### src/rtl/ff_stim_seq.sv
// ff_stim_seq: stimulus sequencer for the flip-flop mapping test DUT.
// It walks the DUT's shared reset/enable pins through a fixed pattern:
// reset hold, enable high, enable low, pseudo-random enable and a
// one-cycle reset pulse. Every output is taken directly from a flop so
// the DUT only ever sees clean, clock-aligned edges.
module ff_stim_seq #(
    parameter int         HOLD_CYCLES  = 4,
    parameter int         PHASE_CYCLES = 16,
    parameter logic [7:0] LFSR_SEED    = 8'hA5,
    parameter bit         DUT_RST_HIGH = 1'b1,
    parameter int         CNT_W        = 8
) (
    input  logic             clk,
    input  logic             reset,
    input  logic             start,
    input  logic             abort,
    output logic             dut_enable,
    output logic             dut_reset,
    output logic [2:0]       phase,
    output logic [CNT_W-1:0] cycle_cnt,
    output logic             busy,
    output logic             done
);

    typedef enum logic [2:0] {
        ST_IDLE   = 3'd0,
        ST_HOLD   = 3'd1,
        ST_EN_HI  = 3'd2,
        ST_EN_LO  = 3'd3,
        ST_RAND   = 3'd4,
        ST_MIDRST = 3'd5
    } state_t;

    // An all-zero seed would lock the LFSR at zero, so it is swapped for 1.
    localparam logic [7:0] SEED_EFF = (LFSR_SEED == 8'h00) ? 8'h01 : LFSR_SEED;
    localparam logic [7:0] LFSR_MASK = 8'hB8;

    // Terminal counts: a state leaves on the edge where cycle_cnt hits N-1.
    localparam logic [CNT_W-1:0] HOLD_LAST  = CNT_W'(HOLD_CYCLES - 1);
    localparam logic [CNT_W-1:0] PHASE_LAST = CNT_W'(PHASE_CYCLES - 1);

    // Asserted / deasserted levels of the DUT reset pin.
    localparam logic RST_ON  = DUT_RST_HIGH;
    localparam logic RST_OFF = ~DUT_RST_HIGH;

    state_t           state_q;
    state_t           state_d;
    logic [CNT_W-1:0] cnt_q;
    logic [CNT_W-1:0] cnt_d;
    logic [7:0]       lfsr_q;
    logic [7:0]       lfsr_d;
    logic             dwell_end;
    logic             enable_d;
    logic             dut_reset_d;
    logic             busy_d;
    logic             done_d;
    logic             enable_q;
    logic             dut_reset_q;
    logic             busy_q;
    logic             done_q;

    // One Galois step of x^8+x^6+x^5+x^4+1.
    function automatic logic [7:0] lfsr_step(input logic [7:0] value);
        return value[0] ? ((value >> 1) ^ LFSR_MASK) : (value >> 1);
    endfunction

    // Detect the last cycle of whichever timed state we are in.
    always_comb begin
        dwell_end = 1'b0;
        case (state_q)
            ST_HOLD:  dwell_end = (cnt_q == HOLD_LAST);
            ST_EN_HI: dwell_end = (cnt_q == PHASE_LAST);
            ST_EN_LO: dwell_end = (cnt_q == PHASE_LAST);
            ST_RAND:  dwell_end = (cnt_q == PHASE_LAST);
            default:  dwell_end = 1'b0;
        endcase
    end

    // Next-state decode; abort overrides everything outside IDLE.
    always_comb begin
        state_d = state_q;
        case (state_q)
            ST_IDLE:   state_d = (start && !abort) ? ST_HOLD : ST_IDLE;
            ST_HOLD:   state_d = dwell_end ? ST_EN_HI : ST_HOLD;
            ST_EN_HI:  state_d = dwell_end ? ST_EN_LO : ST_EN_HI;
            ST_EN_LO:  state_d = dwell_end ? ST_RAND  : ST_EN_LO;
            ST_RAND:   state_d = dwell_end ? ST_MIDRST : ST_RAND;
            ST_MIDRST: state_d = ST_IDLE;
            default:   state_d = ST_IDLE;
        endcase
        if (state_q != ST_IDLE && abort) begin
            state_d = ST_IDLE;
        end
    end

    // Dwell counter and LFSR next values.
    always_comb begin
        cnt_d  = cnt_q + 1'b1;
        lfsr_d = lfsr_q;
        if (state_d != state_q || state_q == ST_IDLE) begin
            cnt_d = '0;
        end
        if (state_d == ST_RAND && state_q != ST_RAND) begin
            lfsr_d = SEED_EFF;
        end else if (state_q == ST_RAND) begin
            lfsr_d = lfsr_step(lfsr_q);
        end
    end

    // Pin levels decoded from the state being entered, so that the flops
    // below switch on the same edge as the state register.
    always_comb begin
        enable_d    = 1'b0;
        dut_reset_d = RST_ON;
        case (state_d)
            ST_IDLE: begin
                enable_d    = 1'b0;
                dut_reset_d = RST_ON;
            end
            ST_HOLD: begin
                enable_d    = 1'b0;
                dut_reset_d = RST_ON;
            end
            ST_EN_HI: begin
                enable_d    = 1'b1;
                dut_reset_d = RST_OFF;
            end
            ST_EN_LO: begin
                enable_d    = 1'b0;
                dut_reset_d = RST_OFF;
            end
            ST_RAND: begin
                enable_d    = lfsr_d[0];
                dut_reset_d = RST_OFF;
            end
            ST_MIDRST: begin
                enable_d    = 1'b1;
                dut_reset_d = RST_ON;
            end
            default: begin
                enable_d    = 1'b0;
                dut_reset_d = RST_ON;
            end
        endcase
        busy_d = (state_d != ST_IDLE);
        done_d = (state_q == ST_MIDRST) && !abort;
    end

    // State, counter and LFSR registers.
    always_ff @(posedge clk or negedge reset) begin
        if (!reset) begin
            state_q <= ST_IDLE;
            cnt_q   <= '0;
            lfsr_q  <= SEED_EFF;
        end else begin
            state_q <= state_d;
            cnt_q   <= cnt_d;
            lfsr_q  <= lfsr_d;
        end
    end

    // Output flops driving the DUT pins and status.
    always_ff @(posedge clk or negedge reset) begin
        if (!reset) begin
            enable_q    <= 1'b0;
            dut_reset_q <= RST_ON;
            busy_q      <= 1'b0;
            done_q      <= 1'b0;
        end else begin
            enable_q    <= enable_d;
            dut_reset_q <= dut_reset_d;
            busy_q      <= busy_d;
            done_q      <= done_d;
        end
    end

    assign dut_enable = enable_q;
    assign dut_reset  = dut_reset_q;
    assign phase      = state_q;
    assign cycle_cnt  = cnt_q;
    assign busy       = busy_q;
    assign done       = done_q;

endmodule

### config.mk
export PLATFORM = ihp-sg13g2
export DESIGN_NAME = ff_stim_seq
export DESIGN_NICKNAME = d
export VERILOG_FILES = /design/src/rtl/ff_stim_seq.sv
export SDC_FILE = /design/constraint.sdc
export NUM_CORES = 1
export LEC_CHECK = 0
export ABC_AREA = 1
export BUFFER_PORTS_ARGS = -buffer_cell sg13g2_buf_2
export CAP_MARGIN = 25
export CORE_UTILIZATION = 35
export DETAILED_ROUTE_END_ITERATION = 10
export PLACE_DENSITY = 0.65
export SYNTH_ARGS = -nofsm -noshare
export SYNTH_HDL_FRONTEND = slang
export SYNTH_SLANG_ARGS = --single-unit
### constraint.sdc
create_clock -name clk -period 2.1 [get_ports clk]
set_input_delay 0.42 -clock clk [delete_from_list [all_inputs] [get_ports clk]]
set_output_delay 0.42 -clock clk [all_outputs]
set_load 0.03 [all_outputs]
### ihp-sg13g2_excerpts/config.mk
# From ihp-sg13g2/config.mk (excerpt)
# A value set with ?= is a default, which the design's own settings replace.
export DONT_USE_CELLS += \
sg13g2_lgcp_1 \
sg13g2_sighold \
sg13g2_slgcp_1 \
sg13g2_dfrbp_2
export MIN_ROUTING_LAYER    ?= Metal2
export MAX_ROUTING_LAYER    ?= Metal5
### ihp-sg13g2_excerpts/tech.lef
# From ihp-sg13g2/lef/sg13g2_tech.lef (excerpt)
LAYER Metal2
  TYPE ROUTING ;
  DIRECTION VERTICAL ;
  PITCH 0.48 ;
  WIDTH 0.20 ;
END Metal2
LAYER Metal3
  TYPE ROUTING ;
  DIRECTION HORIZONTAL ;
  PITCH 0.42 ;
  WIDTH 0.20 ;
END Metal3
LAYER Metal4
  TYPE ROUTING ;
  DIRECTION VERTICAL ;
  PITCH 0.48 ;
  WIDTH 0.20 ;
END Metal4
LAYER Metal5
  TYPE ROUTING ;
  DIRECTION HORIZONTAL ;
  PITCH 0.42 ;
  WIDTH 0.20 ;
END Metal5
# From ihp-sg13g2/lef/sg13g2_stdcell.lef (excerpt)
SITE CoreSite
  CLASS CORE ;
  SIZE 0.48 BY 3.78 ;
END CoreSite
### ihp-sg13g2_excerpts/setRC.tcl
# From ihp-sg13g2/setRC.tcl (excerpt)
# kohm/um and pF/um, for estimates until the routed wires are extracted.
set_layer_rc -layer Metal2 -resistance 2.53519E-03 -capacitance 1.69121E-04
set_layer_rc -layer Metal3 -resistance 1.54329E-03 -capacitance 1.82832E-04
set_layer_rc -layer Metal4 -resistance 6.31424E-04 -capacitance 1.66454E-04
set_layer_rc -layer Metal5 -resistance 6.84051E-04 -capacitance 8.57431E-05
set_wire_rc -signal -resistance 2.07259E-03 -capacitance 1.73072E-04
set_wire_rc -clock -resistance 2.48603E-03 -capacitance 1.44812E-04
### ihp-sg13g2_excerpts/cells.lib
/* An excerpt, not the whole library; the values are those that the flow read. Cells: for some kinds
   of gate, the type with the most total area after synthesis of run 1. It also covers part of the
   worst setup path after synthesis of run 1. Some of that path's arcs have their delay table, in
   full. Other cells, attributes and tables are omitted. */
/* ihp-sg13g2/lib/sg13g2_stdcell_typ_1p20V_25C.lib */
library (sg13g2_stdcell_typ_1p20V_25C) {
  delay_model : table_lookup;
  capacitive_load_unit (1,pf);
  leakage_power_unit : "1pW";
  time_unit : "1ns";
  voltage_unit : "1V";
  nom_temperature : 25;
  nom_voltage : 1.2;
  operating_conditions (sg13g2_stdcell_typ_1p20V_25C) {
    process : 1;
    temperature : 25;
    voltage : 1.2;
  }
  lu_table_template (TIMING_DELAY_7x7ds1) {
    variable_1 : input_net_transition;
    variable_2 : total_output_net_capacitance;
  }
  cell (sg13g2_dfrbpq_1) {
    area : 48.9888;
    cell_leakage_power : 510.516;
    pin (Q) {
      direction : "output";
      function : "IQ";
    }
    pin (CLK) {
      direction : "input";
      capacitance : 0.00276968;
      rise_capacitance : 0.00296935;
      fall_capacitance : 0.00253673;
    }
    pin (D) {
      direction : "input";
      capacitance : 0.00141962;
      rise_capacitance : 0.00140953;
      fall_capacitance : 0.00142972;
    }
    pin (RESET_B) {
      direction : "input";
      capacitance : 0.00508666;
      rise_capacitance : 0.00509659;
      fall_capacitance : 0.00507838;
    }
    ff (IQ,IQN) {
      clear : "RESET_B'";
      clocked_on : "CLK";
      next_state : "D";
    }
  }
  cell (sg13g2_inv_1) {
    area : 5.4432;
    cell_leakage_power : 63.0032;
    pin (Y) {
      direction : "output";
      function : "!(A)";
    }
    pin (A) {
      direction : "input";
      capacitance : 0.00286745;
      rise_capacitance : 0.0029192;
      fall_capacitance : 0.00281571;
    }
  }
  cell (sg13g2_inv_2) {
    area : 7.2576;
    pin (Y) {
      direction : "output";
      function : "!(A)";
      timing () {
        related_pin : "A";
        timing_sense : negative_unate;
        timing_type : combinational;
        cell_fall (TIMING_DELAY_7x7ds1) {
          index_1 ("0.0186, 0.0966, 0.174, 0.3294, 0.6408, 1.263, 2.5074");
          index_2 ("0.001, 0.0468, 0.078, 0.1296, 0.216, 0.36, 0.6");
          values ( \
            "0.0173028, 0.0716669, 0.106156, 0.163123, 0.258475, 0.417396, 0.68226", \
            "0.0342181, 0.117249, 0.15504, 0.213225, 0.308645, 0.46743, 0.732307", \
            "0.0429622, 0.15119, 0.195612, 0.259395, 0.357625, 0.516723, 0.781222", \
            "0.0539328, 0.201876, 0.259013, 0.336465, 0.4471, 0.613105, 0.878538", \
            "0.0687964, 0.27678, 0.354385, 0.456963, 0.594909, 0.787725, 1.07158", \
            "0.0883517, 0.380479, 0.491683, 0.632519, 0.819937, 1.06572, 1.40555", \
            "0.113438, 0.515765, 0.676644, 0.88139, 1.14059, 1.48104, 1.92428" \
          );
        }
      }
    }
    pin (A) {
      direction : "input";
      capacitance : 0.00567488;
      rise_capacitance : 0.0057764;
      fall_capacitance : 0.00557335;
    }
  }
  cell (sg13g2_nand2_1) {
    area : 7.2576;
    cell_leakage_power : 81.2456;
    pin (Y) {
      direction : "output";
      function : "!(A*B)";
    }
    pin (A) {
      direction : "input";
      capacitance : 0.00288593;
      rise_capacitance : 0.00292764;
      fall_capacitance : 0.00284422;
    }
    pin (B) {
      direction : "input";
      capacitance : 0.00297812;
      rise_capacitance : 0.00309603;
      fall_capacitance : 0.0028602;
    }
  }
  cell (sg13g2_nand2_2) {
    area : 10.8864;
    pin (Y) {
      direction : "output";
      function : "!(A*B)";
      timing () {
        related_pin : "A";
        timing_sense : negative_unate;
        timing_type : combinational;
        cell_rise (TIMING_DELAY_7x7ds1) {
          index_1 ("0.0186, 0.0966, 0.174, 0.3294, 0.6408, 1.263, 2.5074");
          index_2 ("0.001, 0.0468, 0.078, 0.1296, 0.216, 0.36, 0.6");
          values ( \
            "0.0204448, 0.0866931, 0.130066, 0.201709, 0.321519, 0.521535, 0.854174", \
            "0.0389719, 0.129352, 0.17423, 0.246253, 0.366263, 0.566894, 0.898911", \
            "0.0479238, 0.162963, 0.213153, 0.287989, 0.408361, 0.608127, 0.94122", \
            "0.0586559, 0.215349, 0.278572, 0.365618, 0.493871, 0.696396, 1.0294", \
            "0.0700427, 0.290943, 0.376267, 0.490198, 0.644725, 0.866484, 1.20814", \
            "0.0791267, 0.387389, 0.510154, 0.665455, 0.870482, 1.14542, 1.53377", \
            "0.0791996, 0.503868, 0.678895, 0.90381, 1.19155, 1.56492, 2.05927" \
          );
        }
      }
    }
    pin (A) {
      direction : "input";
      capacitance : 0.00559162;
      rise_capacitance : 0.00568422;
      fall_capacitance : 0.00549903;
    }
    pin (B) {
      direction : "input";
      capacitance : 0.00571313;
      rise_capacitance : 0.00595231;
      fall_capacitance : 0.00547395;
    }
  }
  cell (sg13g2_nor2_2) {
    area : 10.8864;
    cell_leakage_power : 165.861;
    pin (Y) {
      direction : "output";
      function : "!(A+B)";
      timing () {
        related_pin : "B";
        timing_sense : negative_unate;
        timing_type : combinational;
        cell_rise (TIMING_DELAY_7x7ds1) {
          index_1 ("0.0186, 0.0966, 0.174, 0.3294, 0.6408, 1.263, 2.5074");
          index_2 ("0.001, 0.0234, 0.039, 0.0648, 0.108, 0.18, 0.3");
          values ( \
            "0.0310609, 0.0993172, 0.144975, 0.219761, 0.344584, 0.552478, 0.899323", \
            "0.0515849, 0.133242, 0.179925, 0.255235, 0.380412, 0.588677, 0.935714", \
            "0.062146, 0.161613, 0.212425, 0.289809, 0.415365, 0.623506, 0.970105", \
            "0.0767924, 0.204997, 0.266687, 0.354271, 0.486423, 0.696637, 1.04305", \
            "0.0960221, 0.26652, 0.346924, 0.456857, 0.612191, 0.839146, 1.19266", \
            "0.121341, 0.34647, 0.454533, 0.599503, 0.797765, 1.07213, 1.46405", \
            "0.153764, 0.45101, 0.594452, 0.790402, 1.05603, 1.41106, 1.90204" \
          );
        }
      }
    }
    pin (A) {
      direction : "input";
      capacitance : 0.00580332;
      rise_capacitance : 0.0057576;
      fall_capacitance : 0.00584904;
    }
    pin (B) {
      direction : "input";
      capacitance : 0.00560432;
      rise_capacitance : 0.00575112;
      fall_capacitance : 0.00545751;
    }
  }
}
## Yosys cells after proc, flatten, opt, wreduce, memory -nomap -nowiden

Index checks and enable logic that the tools add are counted.

- Add/sub/neg operators: 1
- Equality and inequality tests: 13
- Mux-type cells: 14
- Bitwise logic cells: 1
- Reductions and logical operators: 13

Operators by type and width:

| cell | count |
|---|---|
| 8-bit two-way mux | 4 |
| 3-bit one-hot mux with 5 select lines | 1 |
| 3-bit by 2-bit equality test with 1-bit output (second input constant) | 4 |
| 3-bit equality test (second input constant) | 4 |
| 8-bit by 1-bit adder with 8-bit output (second input constant) | 1 |
| 8-bit by 2-bit equality test with 1-bit output (second input constant) | 1 |
| 8-bit by 4-bit equality test with 1-bit output (second input constant) | 1 |
| 3-bit two-way mux | 2 |
| 3-bit nonzero test | 2 |
| 3-bit OR reduction | 2 |
| 1-bit logical AND | 4 |
| 1-bit two-way mux | 4 |
| 3-bit NOT with 4-bit output | 1 |
| 1-bit one-hot mux with 2 select lines | 2 |
| 3-bit by 1-bit equality test with 1-bit output (second input constant) | 1 |
| 3-bit zero test | 1 |
| 3-bit != test | 1 |
| 3-bit != test (second input constant) | 1 |
| 2-bit two-way mux | 1 |
| 2-bit nonzero test | 1 |
| 2-bit OR reduction | 1 |
| 1-bit zero test | 1 |
| 1-bit logical OR | 1 |

- Flip-flop bits (word level): 23
- Input bits: 4
- Output and inout bits: 15

## Longest topological paths before layout

Gate-level depths: netlist of run 1.

- Word-level depth: 10
- Mapped depth: 13
- Mapped depth without buffers: 12

## Least setup slack after synthesis of run 1

Ideal clock, no wire load.

- Path kind: register to register
- Start: register state_q[0] (netlist: phase[0])
- End: register cnt_q[1] (netlist: cycle_cnt[1])
- Library setup time: 0.116 ns
- Arrival time: 1.123 ns
- Path slack: 0.861 ns
- Stages on the path, launching flop included: 13
- Path buffers: 0
- Clock period less this slack: 1.239 ns
- Path through: dfrbpq_1 -> inv_2 -> nor2_2 -> nand3_1 -> nand2_1 -> nand3_1 -> nand2_2 -> nor2_2 -> nor2b_2 -> nor2_2 -> nor2_2 -> nand2_1 -> inv_1

- Cells in the longest elaborated chain, start to end: 9

Ends and longest elaborated chain:

| what | line | RTL |
|---|---|---|
| start, declared | 46 | `state_t state_q;` |
| start signal, assigned | 156 | `state_q <= state_d;` |
| 3-bit equality test / 3-bit by 2-bit equality test with 1-bit output (equally long branches) | 70, 82 |  |
| 3-bit OR reduction (no source line) | n/a |  |
| 1-bit one-hot mux with 2 select lines | 70 | `case (state_q)` |
| 1-bit two-way mux, or another cell as far along | 85, 87 |  |
| 3-bit one-hot mux with 5 select lines | 82 | `case (state_q)` |
| 3-bit two-way mux | 91 | `if (state_q != ST_IDLE && abort) begin` |
| 3-bit != test | 100 | `if (state_d != state_q \|\| state_q == ST_IDLE) begin` |
| 1-bit logical OR (*) | 100 |  |
| 8-bit two-way mux (*) | 100 |  |
| named net cnt_d[1] | 49 | `logic [CNT_W-1:0] cnt_d;` |
| end signal, assigned | 157 | `cnt_q <= cnt_d;` |
| end, declared | 48 | `logic [CNT_W-1:0] cnt_q;` |

Mark *: on every way through the listed nets, which the timed path passes. The rest lies on a longest branch.
A chain may end at the register's enable or synchronous reset.

## Worst setup path in the final report of run 1

- Start: register state_q[1] (netlist: phase[1])
- End: register cnt_q[7] (netlist: cycle_cnt[7])

The elaborated chain is that of the path after synthesis.

## Use of the excerpt's cells after synthesis of run 1

Instances and area:

| cell | count | area (µm²) |
|---|---|---|
| dfrbpq_1 | 23 | 1126.7 |
| nand2_1 | 30 | 217.7 |
| inv_1 | 16 | 87.1 |
| nor2_2 | 7 | 76.2 |
| nand2_2 | 5 | 54.4 |
| inv_2 | 4 | 29.0 |
| other types (17) | 50 | 558.8 |
| total | 135 | 2150.1 |

## Worst setup path after synthesis of run 1, arc by arc

Ideal clock, no wire load.

- Path kind: register to register
- Clock arrival at the launching flip-flop: 0.0000 ns

Arc by arc:

| cell | arc | transitions | input transition (ns) | fanout | load capacitance (pF) | arc delay (ns) |
|---|---|---|---|---|---|---|
| dfrbpq_1 | CLK -> Q | rise -> rise | 0.0000 | 8 | 0.0599 | 0.3141 |
| inv_2 | A -> Y | rise -> fall | 0.2495 | 4 | 0.0194 | 0.0996 |
| nor2_2 | B -> Y | fall -> rise | 0.0736 | 1 | 0.0029 | 0.0522 |
| nand3_1 | A -> Y | rise -> fall | 0.0409 | 1 | 0.0029 | 0.0628 |
| nand2_1 | B -> Y | fall -> rise | 0.0534 | 2 | 0.0059 | 0.0536 |
| nand3_1 | A -> Y | rise -> fall | 0.0438 | 1 | 0.0055 | 0.0803 |
| nand2_2 | A -> Y | fall -> rise | 0.0981 | 2 | 0.0115 | 0.0600 |
| nor2_2 | B -> Y | rise -> fall | 0.0481 | 1 | 0.0055 | 0.0341 |
| nor2b_2 | A -> Y | fall -> rise | 0.0354 | 5 | 0.0206 | 0.0947 |
| nor2_2 | B -> Y | rise -> fall | 0.1034 | 1 | 0.0055 | 0.0494 |
| nor2_2 | B -> Y | fall -> rise | 0.0580 | 8 | 0.0262 | 0.1248 |
| nand2_1 | A -> Y | rise -> fall | 0.1275 | 1 | 0.0028 | 0.0679 |
| inv_1 | A -> Y | fall -> rise | 0.0485 | 1 | 0.0014 | 0.0293 |

- Arrival time: 1.1228 ns
- Required time: 1.9842 ns
- Path slack: 0.8614 ns

==> results of run 1 <==
flip-flops by register name, indices dropped and copies added (netlist names):
signal	cells
phase	3
dut_reset	1
lfsr_q	8
busy	1
cycle_cnt	8
dut_enable	1
done	1
per-layer routing:
metal	wire (µm)	GRT usage [%]
Metal2	2003	10.64
Metal5	0	0
Metal3	1285	5.044
Metal4	32	0
power groups by stage:
stage                     sequential [W]  clock [W]  combinational (W)
after floorplan                 0.000586          0          0.0000136
after global placement          0.000583          0          0.0000304
after detailed placement        0.000583          0          0.0000310
after CTS                       0.000576   0.000185          0.0000312
after global routing            0.000575   0.000201          0.0000339
final                           0.000576   0.000180          0.0000307
worst max-delay path, delay by kind of cell (launching register included):
family | cells | cell delay, ns
flip-flops | 1 | 0.21
buffers and inverters | 3 | 0.28
AND/OR/NAND/NOR | 10 | 0.73
per-stage QoR:
| stage | area, µm² | power [W] | setup WS (ns) |
|---|---|---|---|
| 2_1_floorplan | 2150 | 0.0005995 | 0.8614 |
| 3_5_place_dp | 2319 | 0.0006137 | 0.7706 |
| 3_3_place_gp | 2319 | 0.0006129 | 0.8012 |
| 6_report | 2397 | 0.0007859 | 0.7556 |
| 4_1_cts | 2397 | 0.0007918 | 0.7477 |
| 5_1_grt | 2397 | 0.0008101 | 0.6204 |
synthesized netlist by cell type:
master / number / area, µm²
a21o_1: 1 / 12.70
a21oi_1: 2 / 18.14
a21oi_2: 1 / 14.52
buf_16: 1 / 45.36
dfrbpq_1: 23 / 1127
inv_1: 16 / 87.09
inv_2: 4 / 29.03
nand2_1: 30 / 217.7
nand2_2: 5 / 54.43
nand2b_1: 6 / 54.43
nand2b_2: 1 / 14.52
nand3_1: 13 / 117.9
nand3b_1: 1 / 12.70
nand4_1: 2 / 21.77
nor2_1: 6 / 43.55
nor2_2: 7 / 76.20
nor2b_1: 1 / 9.072
nor2b_2: 1 / 12.70
nor3_2: 2 / 32.66
nor4_1: 1 / 10.89
o21ai_1: 4 / 36.29
xnor2_1: 3 / 43.55
xor2_1: 4 / 58.06
placed cells by master, fill, tap and decap left out:
cell type,instances
nor2_2,7
xnor2_1,3
a21o_1,1
a21oi_1,2
inv_2,4
o21ai_1,4
nand2b_2,1
nor2b_2,1
nand2_2,5
nor2b_1,1
nand3b_1,1
xor2_1,4
dfrbpq_1,23
nor3_2,2
nand4_1,2
nand2b_1,6
buf_4,5
buf_1,7
buf_2,18
nor2_1,6
nand3_1,13
nand2_1,30
inv_1,17
a21oi_2,1
nor4_1,1
path summary, 6_finish.rpt:
| path | from | endpoint | slack [ns] | depth (start not counted) |
|---|---|---|---|---|
| min reg2reg | lfsr_q[2] | lfsr_q[2] | 0.29 | 2 |
| min in group asynchronous | reset | lfsr_q[0] | 0.44 | 1 |
| max reg2reg | phase[1] | cycle_cnt[7] | 0.76 | 13 |
| min | lfsr_q[2] | lfsr_q[2] | 0.29 | 2 |
| max | phase[1] | cycle_cnt[7] | 0.76 | 13 |
| max in group asynchronous | reset | lfsr_q[2] | 1.15 | 3 |
cell type report:
cell class	instances	area (µm²)
clock inverter	1	5.443
timing repair buffer	25	214.1
sequential	23	1127
fill	387	3482
inverter	20	116.1
clock buffer	5	72.58
multi-input combinational	91	861.8
logic make-up after synthesis:
family                    share of synthesized area, %
and+or+nand+nor                                  31.56
DFF                                              52.41
buffers and inverters                            7.511
AOI/OAI and AO/OA                                3.797
xor gates and xnor gates                         4.726
==> flow_summary.ini, run 1 <==
[outcome]
result_of_the_run = completed

[clocking]
number_of_buffers_created_by_cts = 5
h-tree-depth = 2
cts_hold_repair.buffers = 0
post_cts.repair.setup_buffers = 0
ctsLongestPathBuffers = 2
tritoncts_clock_tree = built
tritoncts_num_sinks = 23
clk_root_buffer_cell = buf_4
clk-insertion-delay-late_ns = 0.19
cts.reportedPaths.clkPinSlew_ns = 0.05
post_cts_repair_resize_count = 0

[drt]
number_of_drc_violations_after_detailed_routing_iteration_0 = 39
routed_via_density = 5.430
drt_pass1_iterations = 4
drcViolationCount = 0
wire_per_inst_um = 20.13
drt.antenna.violating_nets = 0
drt-total-wl_um = 3321
dr_total_vias = 896

[setup_path]
timing.critical_path.cells = buf_1 -> inv_2 -> nand3_1 -> nand2_1 -> nand2_1 -> nand3_1 -> nand2_2 -> nor2_2 -> nor2b_2 -> nor2_2 -> nor2_2 -> nand2_1 -> inv_1
cp-start-kind = flop
timing.critical_path.required_ns = 2.17
path_max_fanout = 8
cp_data_arrival_time_ns = 1.42
worstSetupPathType = reg2reg
slowest_cp_cell = dfrbpq_1
end_kind = flop
critical_path.max_stage_delay_ns = 0.21

[floorplan]
ios = 19
num_rows = 20
n_tap_cell = 0
core-area_um2 = 5879
die_height_um = 113.4
die_area_um2 = 12850
floorplan.initialDensity_pct = 36.57
die_extent_in_x_um = 113.4

[job]
drv_cap = 0

[final_layout]
post_route_cells_drive_above_1_share_pct = 26.67
num_antenna_cells = 0
design.final.nets = 170
finalNonFillerCells = 165
final_core_utilization_pct = 40.77
layout-area-overhead-vs-synth_pct = 11.48

[global_routing]
number_of_antenna_violations_at_the_first_check_in_global_routing = 0
grt_use_total_pct = 3.744
grt_pass1_wl_um = 5306
largest_net_degree_at_the_start_of_global_routing = 9
first_global_vias = 893
grt_remaining_overflow = 0

[place]
dp.cells = 159
detailedPlacementHpwl_um = 2623
number_of_buffers_inserted_by_port_buffering = 18
gp_routability_congestion = 0.4476

[yosys]
syn_area_per_cell_um2 = 15.93
count_of_state_elements_after_synthesis = 23
yosysUniqueCellTypes = 23
synth-warning-count = 1
syn_inst = 135
syn_nets = 139
netlist_area_um2 = 2150
synth-seq-area-share_pct = 52.41

[sta]
finalClockSkew_ns = 0.005846
drv_fanout = 0
worst_hold_slack_ns = 0.2927
tns_ns = 0
setup_viol = 0
final_min_period_over_clock_period_pct = 64.02
worst_slew_pin_slew_ns = 0.2044
fin_crit_period_ns = 1.344
timing.final.hold_violations = 0
rsz0062_at_grt = false
fmaxAchievable_mhz = 743.8
timing_max_transition_violations_final = 0
max-slew-margin-rel_pct = 91.85

[pwr]
ir_worst_vdd_v = 0.001596
power_density_cells_nw_per_um2 = 327.9
power.switching_w = 0.0001134
internal_dissipation_w = 0.0006722
seqPwrFrac_pct = 73.3
power_switching_share_pct = 14.43
leakagePower_nw = 224.1
clock_power_share_pct = 22.8
p_comb_share_pct = 3.9

[min_path]
worst_hold_path_type = reg2reg
No activity file was read; power rests on OpenSTA's default activity.
==> run 2: changes to the inputs <==
Settings changed: PLACE_DENSITY 0.65 to 0.67.
Clock period 2.1 ns to 1.2 ns, I/O delays scaled along.
==> run 2 against run 1 <==
Against the previous run: the run now ends with negative setup slack unresolved; final cell count rose by 18%; clock power rose by 93%; hold slack got worse by 0.087 ns; combinational power rose by 120%; core utilization rose by 5.3 points; routed wire length rose by 14%; critical path depth fell by 1; non-clock buffer count rose by 27; flip-flop and latch count did not move; largest power group unchanged.
==> flow_summary.ini, run 2 (synthesis gave the netlist of run 1 again) <==
[clocking]
cts_hold_repair.buffers = 0
h-tree-depth = 2
cts.reportedPaths.clkPinSlew_ns = 0.05
tritoncts_clock_tree = built
tritoncts_num_sinks = 23
ctsLongestPathBuffers = 2
clk-insertion-delay-late_ns = 0.19
number_of_buffers_created_by_cts = 5
clk_root_buffer_cell = buf_4

[drt]
drt-total-wl_um = 3787
routed_via_density = 5.557
wire_per_inst_um = 19.52
wl_metal2_um = 2240
metal3WireLength_um = 1455
drt.antenna.violating_nets = 0
drt_pass1_iterations = 5
number_of_drc_violations_after_detailed_routing_iteration_0 = 47
drcViolationCount = 0
dr_total_vias = 1078
route.metal4.wl_um = 90

[setup_path]
slowest_cp_cell = dfrbpq_2
regToRegSetupSlack_ns = -0.02
cp-start-kind = flop
cp_data_arrival_time_ns = 1.29
worstPathBufferInverterCount = 3
path_delay_family = simple AND/OR/NAND/NOR gates
worstSetupPathType = reg2reg
end_kind = flop
critical_path.max_stage_delay_ns = 0.24
timing.critical_path.required_ns = 1.27
timing.critical_path.cells = inv_4 -> nor2_2 -> nand3_1 -> nand2_2 -> nand3_1 -> nand2_2 -> nor2_2 -> nor2b_2 -> buf_1 -> inv_2 -> o21ai_1 -> nand2_1
path_max_fanout = 7

[sta]
final_min_period_over_clock_period_pct = 101.7
fin_crit_period_ns = 1.220
timing.final.hold_violations = 0
max-slew-margin-rel_pct = 90.61
setup_viol = 1
timing_max_transition_violations_final = 0
fmaxAchievable_mhz = 819.7
finalClockSkew_ns = 0.006248
worst_slew_pin_slew_ns = 0.2354
final.setup.worst_slack_ns = -0.01997
tns_ns = -0.01997
rsz0062_at_grt = true
drv_fanout = 0

[pwr]
leakagePower_nw = 213.4
p_comb_share_pct = 4.8
internal_dissipation_w = 0.001203
power.switching_w = 0.0002198
ir_worst_vdd_v = 0.003254
seqPwrFrac_pct = 70.8
power_density_cells_nw_per_um2 = 525.0
clock_power_share_pct = 24.4
power_switching_share_pct = 15.45

[floorplan]
die_area_um2 = 12850
die_height_um = 113.4
n_tap_cell = 0
ios = 19
die_extent_in_x_um = 113.4
core-area_um2 = 5879
floorplan.initialDensity_pct = 36.57
num_rows = 20

[place]
postPlaceCellArea_um2 = 2400
number_of_buffers_inserted_by_port_buffering = 18
gp_routability_congestion = 0.4649
detailedPlacementHpwl_um = 2637

[global_routing]
first_global_vias = 982
largest_net_degree_at_the_start_of_global_routing = 9
grt_pass1_wl_um = 5587
number_of_antenna_violations_at_the_first_check_in_global_routing = 0
grt_remaining_overflow = 0
grt_use_total_pct = 3.965

[job]
drv_cap = 0

[final_layout]
design.final.nets = 197
num_antenna_cells = 0
final_cell_mix = 34 x buf_1, 20 x nand2_1, 18 x buf_2
nFillCells = 357
finish.instance_area_um2 = 2711
final_core_utilization_pct = 46.11
mostFrequentLayoutCell = buf_1
layout-area-overhead-vs-synth_pct = 26.08
post_route_cells_drive_above_1_share_pct = 36.60

[outcome]
result_of_the_run = finished, violations left
violated_checks = negative setup slack

[min_path]
worst_hold_path_type = in2reg
## run 2: cell count changes in the layout (fill, tap and decap cells not counted), sizes merged
cell	change
buf	+29
## run 2: layer usage
metal   vias up  part of all wire, %  track usage [%]
Metal4        0                  2.4                0
Metal2      493                   59            10.86
Metal5        -                    0                0
Metal3       26                   38            5.646
Metal1      559                    -                -
## run 2: metrics by stage
stage | power (W) | hold slack, ns | setup slack [ns] | instances
after detailed placement | 0.001077 | 0.2832 | -0.02490 | 169
final | 0.001423 | 0.2055 | -0.01997 | 194
after global placement | 0.001075 | 0.2799 | 0.06069 | 169
after global routing | 0.001467 | 0.2053 | -0.1115 | 194
after CTS | 0.001420 | 0.1864 | 0.0004872 | 178
after floorplan | 0.001050 | 0.2677 | 0.003177 | 135
## run 2: cell type report
cell class / count / area (µm²) / area share (%)
multi-input cells: 91 / 905.4 / 33.40
repair buffers: 52 / 442.7 / 16.33
flip-flops and latches: 23 / 1138 / 41.97
clock inverters: 1 / 5.443 / 0.2008
clock buffers: 7 / 87.09 / 3.213
inverters: 20 / 132.5 / 4.886
## run 2: timing repair
item	CTS	global route
endpoints found under the setup margin	8	18
gates resized for setup	0	26
pin swaps	1	8
setup buffers	1	17
## run 2: final timing paths
| check | startpoint | end | cells after the start |
|---|---|---|---|
| worst max register to register | phase[0] | dut_enable | 12 |
| max in group asynchronous | reset | busy | 2 |
| min in group asynchronous | reset | lfsr_q[5] | 1 |
| worst min-delay path | abort | done | 2 |
| worst min register to register | lfsr_q[3] | lfsr_q[3] | 2 |
| worst max-delay path | phase[0] | dut_enable | 12 |
## run 2: power by group through the flow
stage / Sequential, W / Clock (W) / Combinational, W
after global placement: 0.00102 / 0 / 0.0000560
after CTS: 0.00101 / 0.000353 / 0.0000607
after global routing: 0.00101 / 0.000385 / 0.0000756
after floorplan: 0.00103 / 0 / 0.0000238
after detailed placement: 0.00102 / 0 / 0.0000571
final: 0.00101 / 0.000348 / 0.0000682
